===== config.mk =====
export PLATFORM = ihp-sg13g2
export DESIGN_NAME = sdram_port_arbiter
export DESIGN_NICKNAME = d
export VERILOG_FILES = /design/src/rtl/sdram_arbiter_pkg.sv /design/src/rtl/round_robin_picker.sv /design/src/rtl/sdram_port_arbiter.sv
export SDC_FILE = /design/constraint.sdc
export NUM_CORES = 1
export LEC_CHECK = 0
export ABC_CLOCK_PERIOD_IN_PS = 1700
export BUFFER_PORTS_ARGS = -buffer_cell sg13g2_buf_2
export CELL_PAD_IN_SITES_DETAIL_PLACEMENT = 0
export CELL_PAD_IN_SITES_GLOBAL_PLACEMENT = 1
export CORE_ASPECT_RATIO = 0.6
export CORE_MARGIN = 20
export CORE_UTILIZATION = 23
export CTS_CLUSTER_DIAMETER = 60
export DETAILED_ROUTE_END_ITERATION = 10
export PLACE_DENSITY_LB_ADDON = 0.12
export SLEW_MARGIN = 20
export SYNTH_ARGS = -nofsm -noshare
export SYNTH_HDL_FRONTEND = slang
export SYNTH_SLANG_ARGS = --single-unit

===== constraint.sdc =====
create_clock -name sdram_clk -period 1.7 [get_ports sdram_clk]
set_input_delay 0.17 -clock sdram_clk [delete_from_list [all_inputs] [get_ports sdram_clk]]
set_output_delay 0.17 -clock sdram_clk [all_outputs]
set_load 0.005 [all_outputs]

===== src/rtl/sdram_arbiter_pkg.sv =====
// Shared command encoding and FSM state type for the SDRAM port arbiter.
package sdram_arbiter_pkg;

    localparam logic [1:0] CMD_IDLE  = 2'd0;
    localparam logic [1:0] CMD_WRITE = 2'd1;
    localparam logic [1:0] CMD_READ  = 2'd2;

    typedef enum logic [1:0] {
        ST_IDLE  = 2'd0,
        ST_WRITE = 2'd1,
        ST_READ  = 2'd2
    } arb_state_t;

endpackage


===== src/rtl/round_robin_picker.sv =====
// Combinational round-robin picker: first requester at or after the pointer wins.
module round_robin_picker #(
    parameter int NUM_PORTS = 3
) (
    input  logic [NUM_PORTS-1:0]         request,
    input  logic [$clog2(NUM_PORTS)-1:0] pointer,
    output logic [NUM_PORTS-1:0]         grant,
    output logic                         valid
);

    localparam int PW  = $clog2(NUM_PORTS);
    localparam int PW1 = PW + 1;

    // Scan from the farthest offset down so the closest requester is written last.
    always_comb begin
        logic [PW:0] idx;
        idx   = '0;
        grant = '0;
        valid = 1'b0;
        for (int off = NUM_PORTS - 1; off >= 0; off--) begin
            idx = {1'b0, pointer} + PW1'(off);
            if (idx >= PW1'(NUM_PORTS)) begin
                idx = idx - PW1'(NUM_PORTS);
            end
            if (request[idx[PW-1:0]]) begin
                grant              = '0;
                grant[idx[PW-1:0]] = 1'b1;
                valid              = 1'b1;
            end
        end
    end

endmodule


===== src/rtl/sdram_port_arbiter.sv =====
// Burst arbiter between frame-buffer client ports and an SDRAM controller.
// Optional SDRAM_ARBITER_READ_PRIORITY_EN: requesting read ports always beat write ports.
//
// state  | meaning
// IDLE   | no burst; grant the next requesting port (command 0)
// WRITE  | streaming BURST_LENGTH words from the granted write port (command 1)
// READ   | streaming BURST_LENGTH words into the granted read port (command 2)
module sdram_port_arbiter
    import sdram_arbiter_pkg::*;
#(
    parameter int                       NUM_PORTS     = 3,
    parameter int                       BURST_LENGTH  = 8,
    parameter int                       ADDRESS_WIDTH = 22,
    parameter logic [NUM_PORTS-1:0]     PORT_IS_READ  = 3'b010,
    parameter logic [ADDRESS_WIDTH-1:0] FRAME_BASE [NUM_PORTS] = '{default: '0},
    parameter logic [ADDRESS_WIDTH-1:0] FRAME_END  [NUM_PORTS] =
        '{default: ADDRESS_WIDTH'((640 * 480) / 2)}
) (
    input  logic                          sdram_clk,
    input  logic                          reset,
    input  logic [NUM_PORTS-1:0]          port_request,
    input  logic [NUM_PORTS-1:0]          port_frame_sync,
    input  logic [NUM_PORTS-1:0][15:0]    port_write_data,
    output logic [NUM_PORTS-1:0]          port_write_acknowledge,
    output logic [NUM_PORTS-1:0]          port_read_valid,
    output logic [15:0]                   read_data,
    output logic [1:0]                    command,
    output logic [ADDRESS_WIDTH-1:0]      data_address,
    output logic [15:0]                   data_write,
    input  logic [15:0]                   data_read,
    input  logic                          data_read_valid,
    input  logic                          data_write_done
);

    localparam int PW  = $clog2(NUM_PORTS);
    localparam int BW  = (BURST_LENGTH > 1) ? $clog2(BURST_LENGTH) : 1;
    localparam int AW1 = ADDRESS_WIDTH + 1;
    localparam logic [BW-1:0]  LAST_BEAT  = BW'(BURST_LENGTH - 1);
    localparam logic [AW1-1:0] BURST_STEP = AW1'(BURST_LENGTH);

    arb_state_t                state, state_next;
    logic [PW-1:0]             granted;
    logic [PW-1:0]             rr_pointer;
    logic [BW-1:0]             beat_count;
    logic [ADDRESS_WIDTH-1:0]  port_address [NUM_PORTS];
    logic [ADDRESS_WIDTH-1:0]  address_next [NUM_PORTS];
    logic [NUM_PORTS-1:0]      sync_pending;
    logic [NUM_PORTS-1:0]      pick_request;
    logic [NUM_PORTS-1:0]      pick_grant;
    logic                      pick_valid;
    logic [PW-1:0]             pick_index;
    logic [NUM_PORTS-1:0]      port_busy;
    logic                      beat;
    logic                      burst_done;
    logic                      grant_now;

`ifdef SDRAM_ARBITER_READ_PRIORITY_EN
    always_comb begin
        if (|(port_request & PORT_IS_READ)) begin
            pick_request = port_request & PORT_IS_READ;
        end else begin
            pick_request = port_request & ~PORT_IS_READ;
        end
    end
`else
    assign pick_request = port_request;
`endif

    round_robin_picker #(
        .NUM_PORTS (NUM_PORTS)
    ) u_picker (
        .request (pick_request),
        .pointer (rr_pointer),
        .grant   (pick_grant),
        .valid   (pick_valid)
    );

    always_comb begin
        pick_index = '0;
        for (int i = 0; i < NUM_PORTS; i++) begin
            if (pick_grant[i]) begin
                pick_index = PW'(i);
            end
        end
    end

    assign grant_now  = (state == ST_IDLE) && pick_valid;
    assign beat       = ((state == ST_WRITE) && data_write_done) ||
                        ((state == ST_READ) && data_read_valid);
    assign burst_done = beat && (beat_count == LAST_BEAT);

    always_comb begin
        state_next = state;
        case (state)
            ST_IDLE: begin
                if (pick_valid) begin
                    state_next = PORT_IS_READ[pick_index] ? ST_READ : ST_WRITE;
                end
            end
            ST_WRITE, ST_READ: begin
                if (burst_done) begin
                    state_next = ST_IDLE;
                end
            end
            default: state_next = ST_IDLE;
        endcase
    end

    always_comb begin
        case (state)
            ST_WRITE: command = CMD_WRITE;
            ST_READ:  command = CMD_READ;
            default:  command = CMD_IDLE;
        endcase
    end

    always_comb begin
        port_write_acknowledge          = '0;
        port_read_valid                 = '0;
        port_write_acknowledge[granted] = (state == ST_WRITE) && data_write_done;
        port_read_valid[granted]        = (state == ST_READ) && data_read_valid;
    end

    assign data_write = port_write_data[granted];
    assign read_data  = data_read;

    // A port being granted this cycle counts as busy so its sync waits for burst end.
    always_comb begin
        logic [AW1-1:0] sum;
        sum = '0;
        for (int i = 0; i < NUM_PORTS; i++) begin
            sum             = {1'b0, port_address[i]} + BURST_STEP;
            address_next[i] = (sum == {1'b0, FRAME_END[i]}) ? FRAME_BASE[i]
                                                            : sum[ADDRESS_WIDTH-1:0];
            port_busy[i]    = ((state != ST_IDLE) && (granted == PW'(i))) ||
                              (grant_now && pick_grant[i]);
        end
    end

    always_ff @(posedge sdram_clk) begin
        if (reset) begin
            state        <= ST_IDLE;
            granted      <= '0;
            rr_pointer   <= '0;
            beat_count   <= '0;
            data_address <= '0;
            sync_pending <= '0;
            for (int i = 0; i < NUM_PORTS; i++) begin
                port_address[i] <= FRAME_BASE[i];
            end
        end else begin
            state <= state_next;
            if (grant_now) begin
                granted      <= pick_index;
                rr_pointer   <= (pick_index == PW'(NUM_PORTS - 1)) ? '0 : pick_index + PW'(1);
                data_address <= port_address[pick_index];
                beat_count   <= '0;
            end else if (beat) begin
                beat_count <= burst_done ? '0 : beat_count + BW'(1);
            end
            for (int i = 0; i < NUM_PORTS; i++) begin
                if (burst_done && (granted == PW'(i))) begin
                    port_address[i] <= (sync_pending[i] || port_frame_sync[i]) ? FRAME_BASE[i]
                                                                               : address_next[i];
                    sync_pending[i] <= 1'b0;
                end else if (port_frame_sync[i]) begin
                    if (port_busy[i]) begin
                        sync_pending[i] <= 1'b1;
                    end else begin
                        port_address[i] <= FRAME_BASE[i];
                    end
                end
            end
        end
    end

endmodule


==> flow_summary.ini, run 1 <==
[cts]
clk_pin_slew_ns = 0.03
cts_tree = built
h-tree-depth = 4
clk_latency_ns = 0.22
cts_buffer_depth = 2
cts_buffers = 17
root_buffer = buf_16
cts.sinks = 88

[place]
place_ws_ns = 0.0364
io_buffers = 103
gp_congestion = 0.486
place_hpwl_mm = 25.3

[floorplanning]
io_pins = 136
die_area_um2 = 65900
initial_utilization = 0.237
core_area_um2 = 45200
die_h_um = 207
die_width_um = 318
well_tap_count = 0
num_rows = 43

[worst_setup_path]
crit_top_cell = o21ai_1
critPathCaptureType = register
startpoint_type = register
path_cells = buf_2, or2_1, o21ai_1, a21oi_1, nor2_1, buf_1, a22oi_1, o21ai_1
worst-path-buf-inv = 2
critPathRequiredTime_ns = 1.79
slowest_delay_ns = 0.32
arrival_ns = 1.66
crit_path_top_delay_cell = nor2_1
cp_top_family = simple AND/OR/NAND/NOR gates
cp_max_fo = 7
crit_type = reg2reg

[final_layout]
drive_gt1_frac = 0.156
diodes = 0
synthToLayoutAreaGrowth_pct = 23.4
fin_util = 0.292
regArea_um2 = 4310
fin_nets = 1067
multi_input_area_um2 = 5350
nFillCells = 3133

[power_and_ir_drop]
clock_power_share = 0.365
pwr-share-comb = 0.140
powerDensity_nw_per_um2 = 453
finalPower_mw = 5.97
p_int_mw = 4.70
power_switching_mw = 1.27
pwr-share-seq = 0.495
leakage_nw = 2040
switching_share = 0.212
vdd_drop_max_v = 0.00515

[global_route]
grt_pass1_wl_mm = 44.6
grt_max_degree = 17
grt_pass1_vias = 6218
grt_overflow = 0
antenna_found_initial = 0
grt_use_total = 0.0612

[yosys]
synthTopCellsByArea = dfrbpq_1 (40%), nand2_1 (5.6%), nor2_1 (4.5%)
synth_top_area_cell = dfrbpq_1
ys_seq_area_frac = 0.403
yosys_warnings = 2
synth_top_area_frac = 0.403
ys_ff_latch = 88
yosysUniqueCellTypes = 35
netlist_instances = 758
syn_area_um2 = 10700
syn_area_per_cell_um2 = 14.1

[timing]
rsz0062_at_grt = no
fmax_ghz = 0.636
period_share = 0.925
finClkSkew_ns = 0.00877
drv_fanout = 1
whs_ns = 0.149
fin_ws_ns = 0.128
fin_tns_setup_ns = 0
drv_slew = 0
post-route-min-period_ns = 1.57
finalHoldViolCount = 0
slew_headroom = 0.856
worst_pin_slew_ns = 0.360
setup_viol = 0

[detailed_routing]
drtAntennaViolNets = 0
routed_wl_mm = 30.4
vias = 5701
first_pass_iters = 6
drc = 0
wl_per_cell_um = 30.4
drt_iter0_drc = 156
vias_per_cell = 5.71

[hold_path]
hold_path.class = in2reg

[job]
drv_cap = 0

[run_status]
run_status = finished with violations
violations = fanout limit
==> cells by family after synthesis <==
group / share of synthesized area
flip-flops: 0.403
buffers and inverters: 0.0955
other: 0.000679
XOR/XNOR: 0.0231
AND/OR/NAND/NOR: 0.332
multiplexers: 0.00170
AO/OA/AOI/OAI: 0.143
==> area by class of cell <==
cell class              instances  share of cell area
clock inverters                 8             0.00330
clock buffers                  17              0.0585
repair buffers                220               0.146
inverters                      28              0.0116
tie cells                      88              0.0484
multi-input cells             550               0.406
flip-flops and latches         88               0.327
==> per-stage QoR <==
stage / cells / area [um^2]
2_1_floorplan: 845 / 11300
3_3_place_gp: 970 / 12300
3_5_place_dp: 970 / 12300
4_1_cts: 995 / 13100
5_1_grt: 999 / 13200
6_report: 999 / 13200
==> what timing repair did <==
| action | in CTS | in global routing |
|---|---|---|
| setup buffers | 0 | 4 |
| hold buffers | 0 | 0 |
| setup endpoints to repair | 0 | 19 |
| resized for setup | 0 | 3 |
==> power by group through the flow <==
| stage | Combinational (mW) | Clock (mW) | Sequential [mW] |
|---|---|---|---|
| floorplan | 0.508 | 0 | 2.96 |
| global placement | 0.853 | 0 | 2.99 |
| detailed placement | 0.841 | 0 | 2.98 |
| CTS | 0.844 | 2.24 | 2.96 |
| global route | 0.939 | 2.32 | 2.97 |
| finish | 0.833 | 2.18 | 2.96 |
==> per-layer routing <==
layer | up-vias | routed length (um) | GRT usage
Metal5 | - | 0 | 0
Metal4 | 0 | 226 | 0.0000659
Metal3 | 50 | 16800 | 0.124
Metal2 | 2566 | 13300 | 0.119
Metal1 | 3085 | - | -
==> path summary, 6_finish.rpt <==
| path | startpoint | to | slack [ns] | depth (start not counted) |
|---|---|---|---|---|
| setup reg to reg | rr_pointer[1] | port_address[0][17] | 0.13 | 8 |
| hold reg to reg | sync_pending[1] | sync_pending[1] | 0.28 | 2 |
| setup / recovery | rr_pointer[1] | port_address[0][17] | 0.13 | 8 |
| hold / removal | reset | rr_pointer[1] | 0.15 | 2 |
==> sequential cells by signal (all words and copies together), names as in the netlist <==
| register | flops |
|---|---|
| data_address | 20 |
| rr_pointer | 2 |
| port_address | 57 |
| state | 2 |
| beat_count | 3 |
| sync_pending | 3 |
| granted | 1 |
==> synth_stat cells <==
cell	count
dfrbpq_1	88
nand2_1	83
nor2_1	67
buf_1	52
o21ai_1	52
nand3_1	45
a21oi_1	44
nand4_1	34
nor3_1	30
nor2b_1	29
inv_1	28
a21o_1	27
buf_2	22
nor4_1	18
xnor2_1	15
or4_1	14
or3_1	13
a22oi_1	12
buf_4	12
a221oi_1	11
nand3b_1	11
nand2b_1	10
and2_1	9
and3_1	6
and4_1	5
buf_8	5
or2_1	5
a21oi_2	2
nor4_2	2
xor2_1	2
mux2_1	1
nand2_2	1
nor2_2	1
nor3_2	1
tiehi	1
==> worst register-to-register path, delay by kind of cell, from the launching register on <==
family                 cells  stage delay, ns
and+or+nand+nor            2            0.46
AOI/OAI and AO/OA          4            0.40
DFF                        1            0.22
buffers and inverters      2            0.38
==> cell usage in the layout (no fill, tap or decap), drive strengths merged, types with 31 or more instances in the layout <==
| master | n |
|---|---|
| dfrbpq | 88 |
| inv | 36 |
| nand3 | 45 |
| buf | 237 |
| nand4 | 34 |
| nand2 | 84 |
| nor2 | 68 |
| nor3 | 31 |
| tiehi | 88 |
| a21oi | 46 |
| o21ai | 52 |
(Power assumes the default switching activity.)
==> run 2, diff against run 1 <==
- ABC_AREA: default -> 1
==> flow_summary.ini, run 2 <==
[timing]
finalHoldViolCount = 0
fmax_ghz = 0.599
worst_pin_slew_ns = 0.381
rsz0062_at_grt = yes
drv_fanout = 1
period_share = 0.982
slew_headroom = 0.848
drv_slew = 0
post-route-min-period_ns = 1.67
finClkSkew_ns = 0.00492
fin_ws_ns = 0.0299
setup_viol = 0

[global_route]
antenna_found_initial = 0
grt_max_degree = 17
grt_pass1_vias = 5667
grt_use_total = 0.0555
grt_overflow = 0
grt_pass1_wl_mm = 37.7

[floorplanning]
initial_utilization = 0.238
num_rows = 41
die_area_um2 = 61400
io_pins = 136
core_area_um2 = 41300
die_width_um = 307
die_h_um = 200
well_tap_count = 0

[yosys]
synth.most_common_cell = nand2_1
netlist_instances = 736
syn_area_um2 = 9820
synthFlopType = dfrbpq_1
synthTopCellsByArea = dfrbpq_1 (44%), nand2_1 (12%), nor2_1 (6.9%)
yosysUniqueCellTypes = 32
yosys_warnings = 2
syn_area_per_cell_um2 = 13.3
synth_top_area_cell = dfrbpq_1
yosys-top-cells-count = nand2_1 (158), nor2_1 (93), dfrbpq_1 (88)
ys_seq_area_frac = 0.439
synth_top_area_frac = 0.439
ys_ff_latch = 88

[run_status]
run_status = finished with violations
violations = fanout limit

[detailed_routing]
wl_metal2_mm = 12.0
routed_wl_mm = 25.3
wl_metal4_um = 110
wl_per_cell_um = 24.2
first_pass_iters = 4
drt_iter0_drc = 157
drtAntennaViolNets = 0
vias_per_cell = 5.00
vias = 5218
drc = 0
metal3_length_mm = 13.1

[power_and_ir_drop]
leakage_nw = 1800
finalPower_mw = 7.53
vdd_drop_max_v = 0.0128
powerDensity_nw_per_um2 = 575

[cts]
clk_latency_ns = 0.31
cts.sinks = 88
clk_pin_slew_ns = 0.03
root_buffer = buf_8
cts_buffers = 17
h-tree-depth = 4
cts_tree = built
cts_buffer_depth = 2

[place]
gp_congestion = 0.483
place_ws_ns = 0.00226
place_hpwl_mm = 20.9
io_buffers = 103

[final_layout]
top_register = port_address
fin_nets = 1111
reg.largest.list = port_address x57, data_address x20
synthToLayoutAreaGrowth_pct = 33.4
drive_gt1_frac = 0.234
fin_util = 0.317
diodes = 0
layout_commonest_cell = nand2_1
final_cell_mix = nand2_1 (150), buf_2 (123), buf_1 (106)
largest_reg_flops = 57

[worst_setup_path]
cp_max_fo = 5
r2r_slack_ns = 0.03
critPathRequiredTime_ns = 1.88
arrival_ns = 1.85
startpoint_type = register
crit_type = reg2reg
critPathCaptureType = register

[hold_path]
hold_path.class = in2reg

[job]
drv_cap = 0
==> run 2: changes by cell type in the layout (fill, tap and decap cells not counted), sizes merged, moves of 23 or more <==
cell / change
nand2: +92
a21o: -25
nand4: -24
nor2: +37
inv: +54
o21ai: -23
==> run 2: cell type report <==
cell class              instances  area [um^2]
inverters                      82          464
tie cells                      88          639
flip-flops and latches         88         4320
multi-input cells             520         4790
clock inverters                 8         43.5
fillers                      2844        28200
repair buffers                240         2100
clock buffers                  17          749
==> run 2: where the power goes <==
| part | total [mW] | switching (mW) | internal (mW) |
|---|---|---|---|
| sequential | 3.32 | 0.110 | 3.21 |
| clock | 2.13 | 0.707 | 1.42 |
| combinational | 2.08 | 1.23 | 0.846 |
| total | 7.53 | 2.05 | 5.48 |
==> run 2: path summary, 6_finish.rpt <==
check	from	endpoint	cells past startpoint
setup / recovery	state[1]	port_address[2][11]	15
hold / removal	reset	rr_pointer[1]	2
setup reg to reg	state[1]	port_address[2][11]	15
hold reg to reg	data_address[16]	data_address[16]	2
==> run 2: cells by family (layout without fill, tap and decap cells) <==
| kind of cell | Yosys count | in the layout | synth area share |
|---|---|---|---|
| flops | 88 | 88 | 0.439 |
| other cells | 1 | 88 | 0.000739 |
| xor+xnor | 15 | 15 | 0.0222 |
| buf+inv | 127 | 347 | 0.0920 |
| simple gates | 444 | 444 | 0.386 |
| compound gates | 61 | 61 | 0.0604 |
==> run 2: worst max-delay path, stage by stage, from the launching register on <==
cell and delay, ns:
dfrbpq_2 0.20, inv_1 0.04, nor2_2 0.07, nand2_2 0.08
and2_2 0.10, nor2b_2 0.08, nand2_2 0.07, nor2b_2 0.15
a21oi_2 0.11, buf_8 0.10, nor3_2 0.13, nand2_2 0.08
nor2_2 0.11, buf_1 0.10, nor2_2 0.04, nor3_2 0.09
==> run 2: routing by layer <==
| metal | GRT usage | up-vias | part of all wire |
|---|---|---|---|
| Metal4 | 0.000214 | 0 | 0.0044 |
| Metal2 | 0.114 | 2262 | 0.48 |
| Metal5 | 0 | - | 0 |
| Metal3 | 0.108 | 34 | 0.52 |
| Metal1 | - | 2922 | - |
==> run 2: metrics by stage <==
step,hold slack (ns),cells,cell area [um^2],TNS (ns)
floorplan,0.262,823,10400,0
global placement,0.283,983,11800,-0.0515
detailed placement,0.284,983,11800,0
CTS,0.0126,1010,12600,0
global route,0.0144,1043,13100,-1.22
finish,0.0361,1043,13100,0
==> run 2: repair_timing <==
item	CTS	global route
cloned	0	0
hold buffers	0	0
resized for setup	5	52
setup endpoints to repair	8	80
pin swaps	1	24
setup buffers	2	33
==> run 3, diff against run 2 <==
- CTS_CLUSTER_SIZE: default -> 4
- HOLD_SLACK_MARGIN: default -> 0.1
==> flow_summary.ini, run 3 (synthesized netlist as in run 2, its figures left out) <==
[timing]
setup_viol = 0
fin_tns_setup_ns = 0
finClkSkew_ns = 0.00467
worst_pin_slew_ns = 0.394
slew_headroom = 0.843
drv_slew = 0
post-route-min-period_ns = 1.67
finalHoldViolCount = 0
fmax_ghz = 0.598
period_share = 0.984
drv_fanout = 1
rsz0062_at_grt = yes

[hold_path]
whs_path_depth = 4
hold_path.class = in2reg

[detailed_routing]
drt_iter0_drc = 152
drc = 0
vias_per_cell = 5.00
first_pass_iters = 4
drtAntennaViolNets = 0
wl_per_cell_um = 24.2
vias = 5235
routed_wl_mm = 25.3

[global_route]
grt_pass1_vias = 5676
grt_overflow = 0
antenna_found_initial = 0
grt_use_total = 0.0555
grt_max_degree = 17
grt_pass1_wl_mm = 37.7

[power_and_ir_drop]
finalPower_mw = 7.54
power_switching_mw = 2.06
clock_power_share = 0.283
vdd_drop_max_v = 0.0128
powerDensity_nw_per_um2 = 574
pwr-share-comb = 0.277
pwr-share-seq = 0.440
leakage_nw = 1800
switching_share = 0.273
p_int_mw = 5.48

[final_layout]
diodes = 0
largest_reg_flops = 57
reg.largest.list = port_address x57, data_address x20
drive_gt1_frac = 0.233
fin_nets = 1114
layout_commonest_cell = nand2_1
synthToLayoutAreaGrowth_pct = 33.9
top_register = port_address
final_cell_mix = nand2_1 (150), buf_2 (123), buf_1 (106)

[floorplanning]
initial_utilization = 0.238
die_h_um = 200
num_rows = 41
die_width_um = 307
well_tap_count = 0
die_area_um2 = 61400
io_pins = 136
core_area_um2 = 41300

[worst_setup_path]
reg2reg_depth = 15
crit_path_top_delay_cell = dfrbpq_2
cp_top_family = simple AND/OR/NAND/NOR gates
path_cells = inv_1, nor2_2, nand2_2, and2_2, nor2b_2, nand2_2, nor2b_2, a21oi_2, buf_8, nor3_2, nand2_2, nor2_2, buf_1, nor2_2, nor3_2
slowest_delay_ns = 0.20
startpoint_type = register
critPathCaptureType = register
r2r_slack_ns = 0.03
critPathRequiredTime_ns = 1.88
cp_max_fo = 5
crit_type = reg2reg
cp_num_cells = 15
worst-path-buf-inv = 3
arrival_ns = 1.85

[cts]
clk_pin_slew_ns = 0.03
root_buffer = buf_8
cts_tree = built
h-tree-depth = 4
clk_latency_ns = 0.31
cts_buffers = 17
cts.sinks = 88
cts_buffer_depth = 2

[run_status]
violations = fanout limit
run_status = finished with violations

[place]
place_hpwl_mm = 20.9
gp_congestion = 0.483
io_buffers = 103

[job]
drv_cap = 0
-- run 3: cell types whose count changed in the layout (fill, tap and decap cells not counted) --
| cell | before | now |
|---|---|---|
| dlygate4sd3_1 | 0 | 3 |
-- run 3: worst paths after layout --
kind	start	to
setup / recovery	state[1]	port_address[2][11]
hold / removal	port_frame_sync[0]	sync_pending[0]
setup reg to reg	state[1]	port_address[2][11]
hold reg to reg	data_address[16]	data_address[16]
-- run 3: area by class of cell --
cell class                      instances  area (um^2)
Clock buffer                           17          749
Sequential cell                        88         4320
Inverter                               82          464
Timing Repair Buffer                  243         2150
Multi-Input combinational cell        520         4790
Fill cell                            2840        28100
Tie cell                               88          639
Clock inverter                          8         43.5
-- run 3: power groups by stage --
| stage | logic [mW] | registers, mW | clock network (mW) |
|---|---|---|---|
| final | 2.09 | 3.32 | 2.14 |
| after global routing | 2.40 | 3.34 | 2.28 |
| after CTS | 2.06 | 3.31 | 2.20 |
| after detailed placement | 2.03 | 3.34 | 0 |
| after global placement | 2.07 | 3.34 | 0 |
| after floorplan | 1.12 | 3.31 | 0 |
-- run 3: per-layer routing --
| metal | vias to the layer above | GRT usage | wire length, um |
|---|---|---|---|
| Metal5 | - | 0 | 0 |
| Metal2 | 2264 | 0.114 | 12100 |
| Metal1 | 2927 | - | - |
| Metal4 | 0 | 0.000214 | 127 |
| Metal3 | 44 | 0.108 | 13100 |
-- run 3: stage by stage --
stage	instance area, um^2	worst slack, ns	utilization	std cells	hold WS, ns
global placement	11800	-0.0196	0.286	983	0.283
floorplan	10400	0.251	-	823	0.262
global route	13100	-0.0934	0.318	1046	0.210
finish	13100	0.0274	0.318	1046	0.208
detailed placement	11800	0.00226	0.286	983	0.284
CTS	12700	0.0169	0.307	1013	0.175
-- run 3: what timing repair did --
action	in CTS	in global routing
hold buffers	3	0
gates resized for setup	5	52
setup endpoints to repair	8	80
setup buffers	2	33
hold endpoints to repair	4	0
pin swaps	1	24
-- run 3: worst reg2reg max path: cells and delay by family (launching register included) --
family          cells  stage delay (ns)
simple gates       11             1.00
buf+inv             3             0.24
flops               1             0.20
compound gates      1             0.11
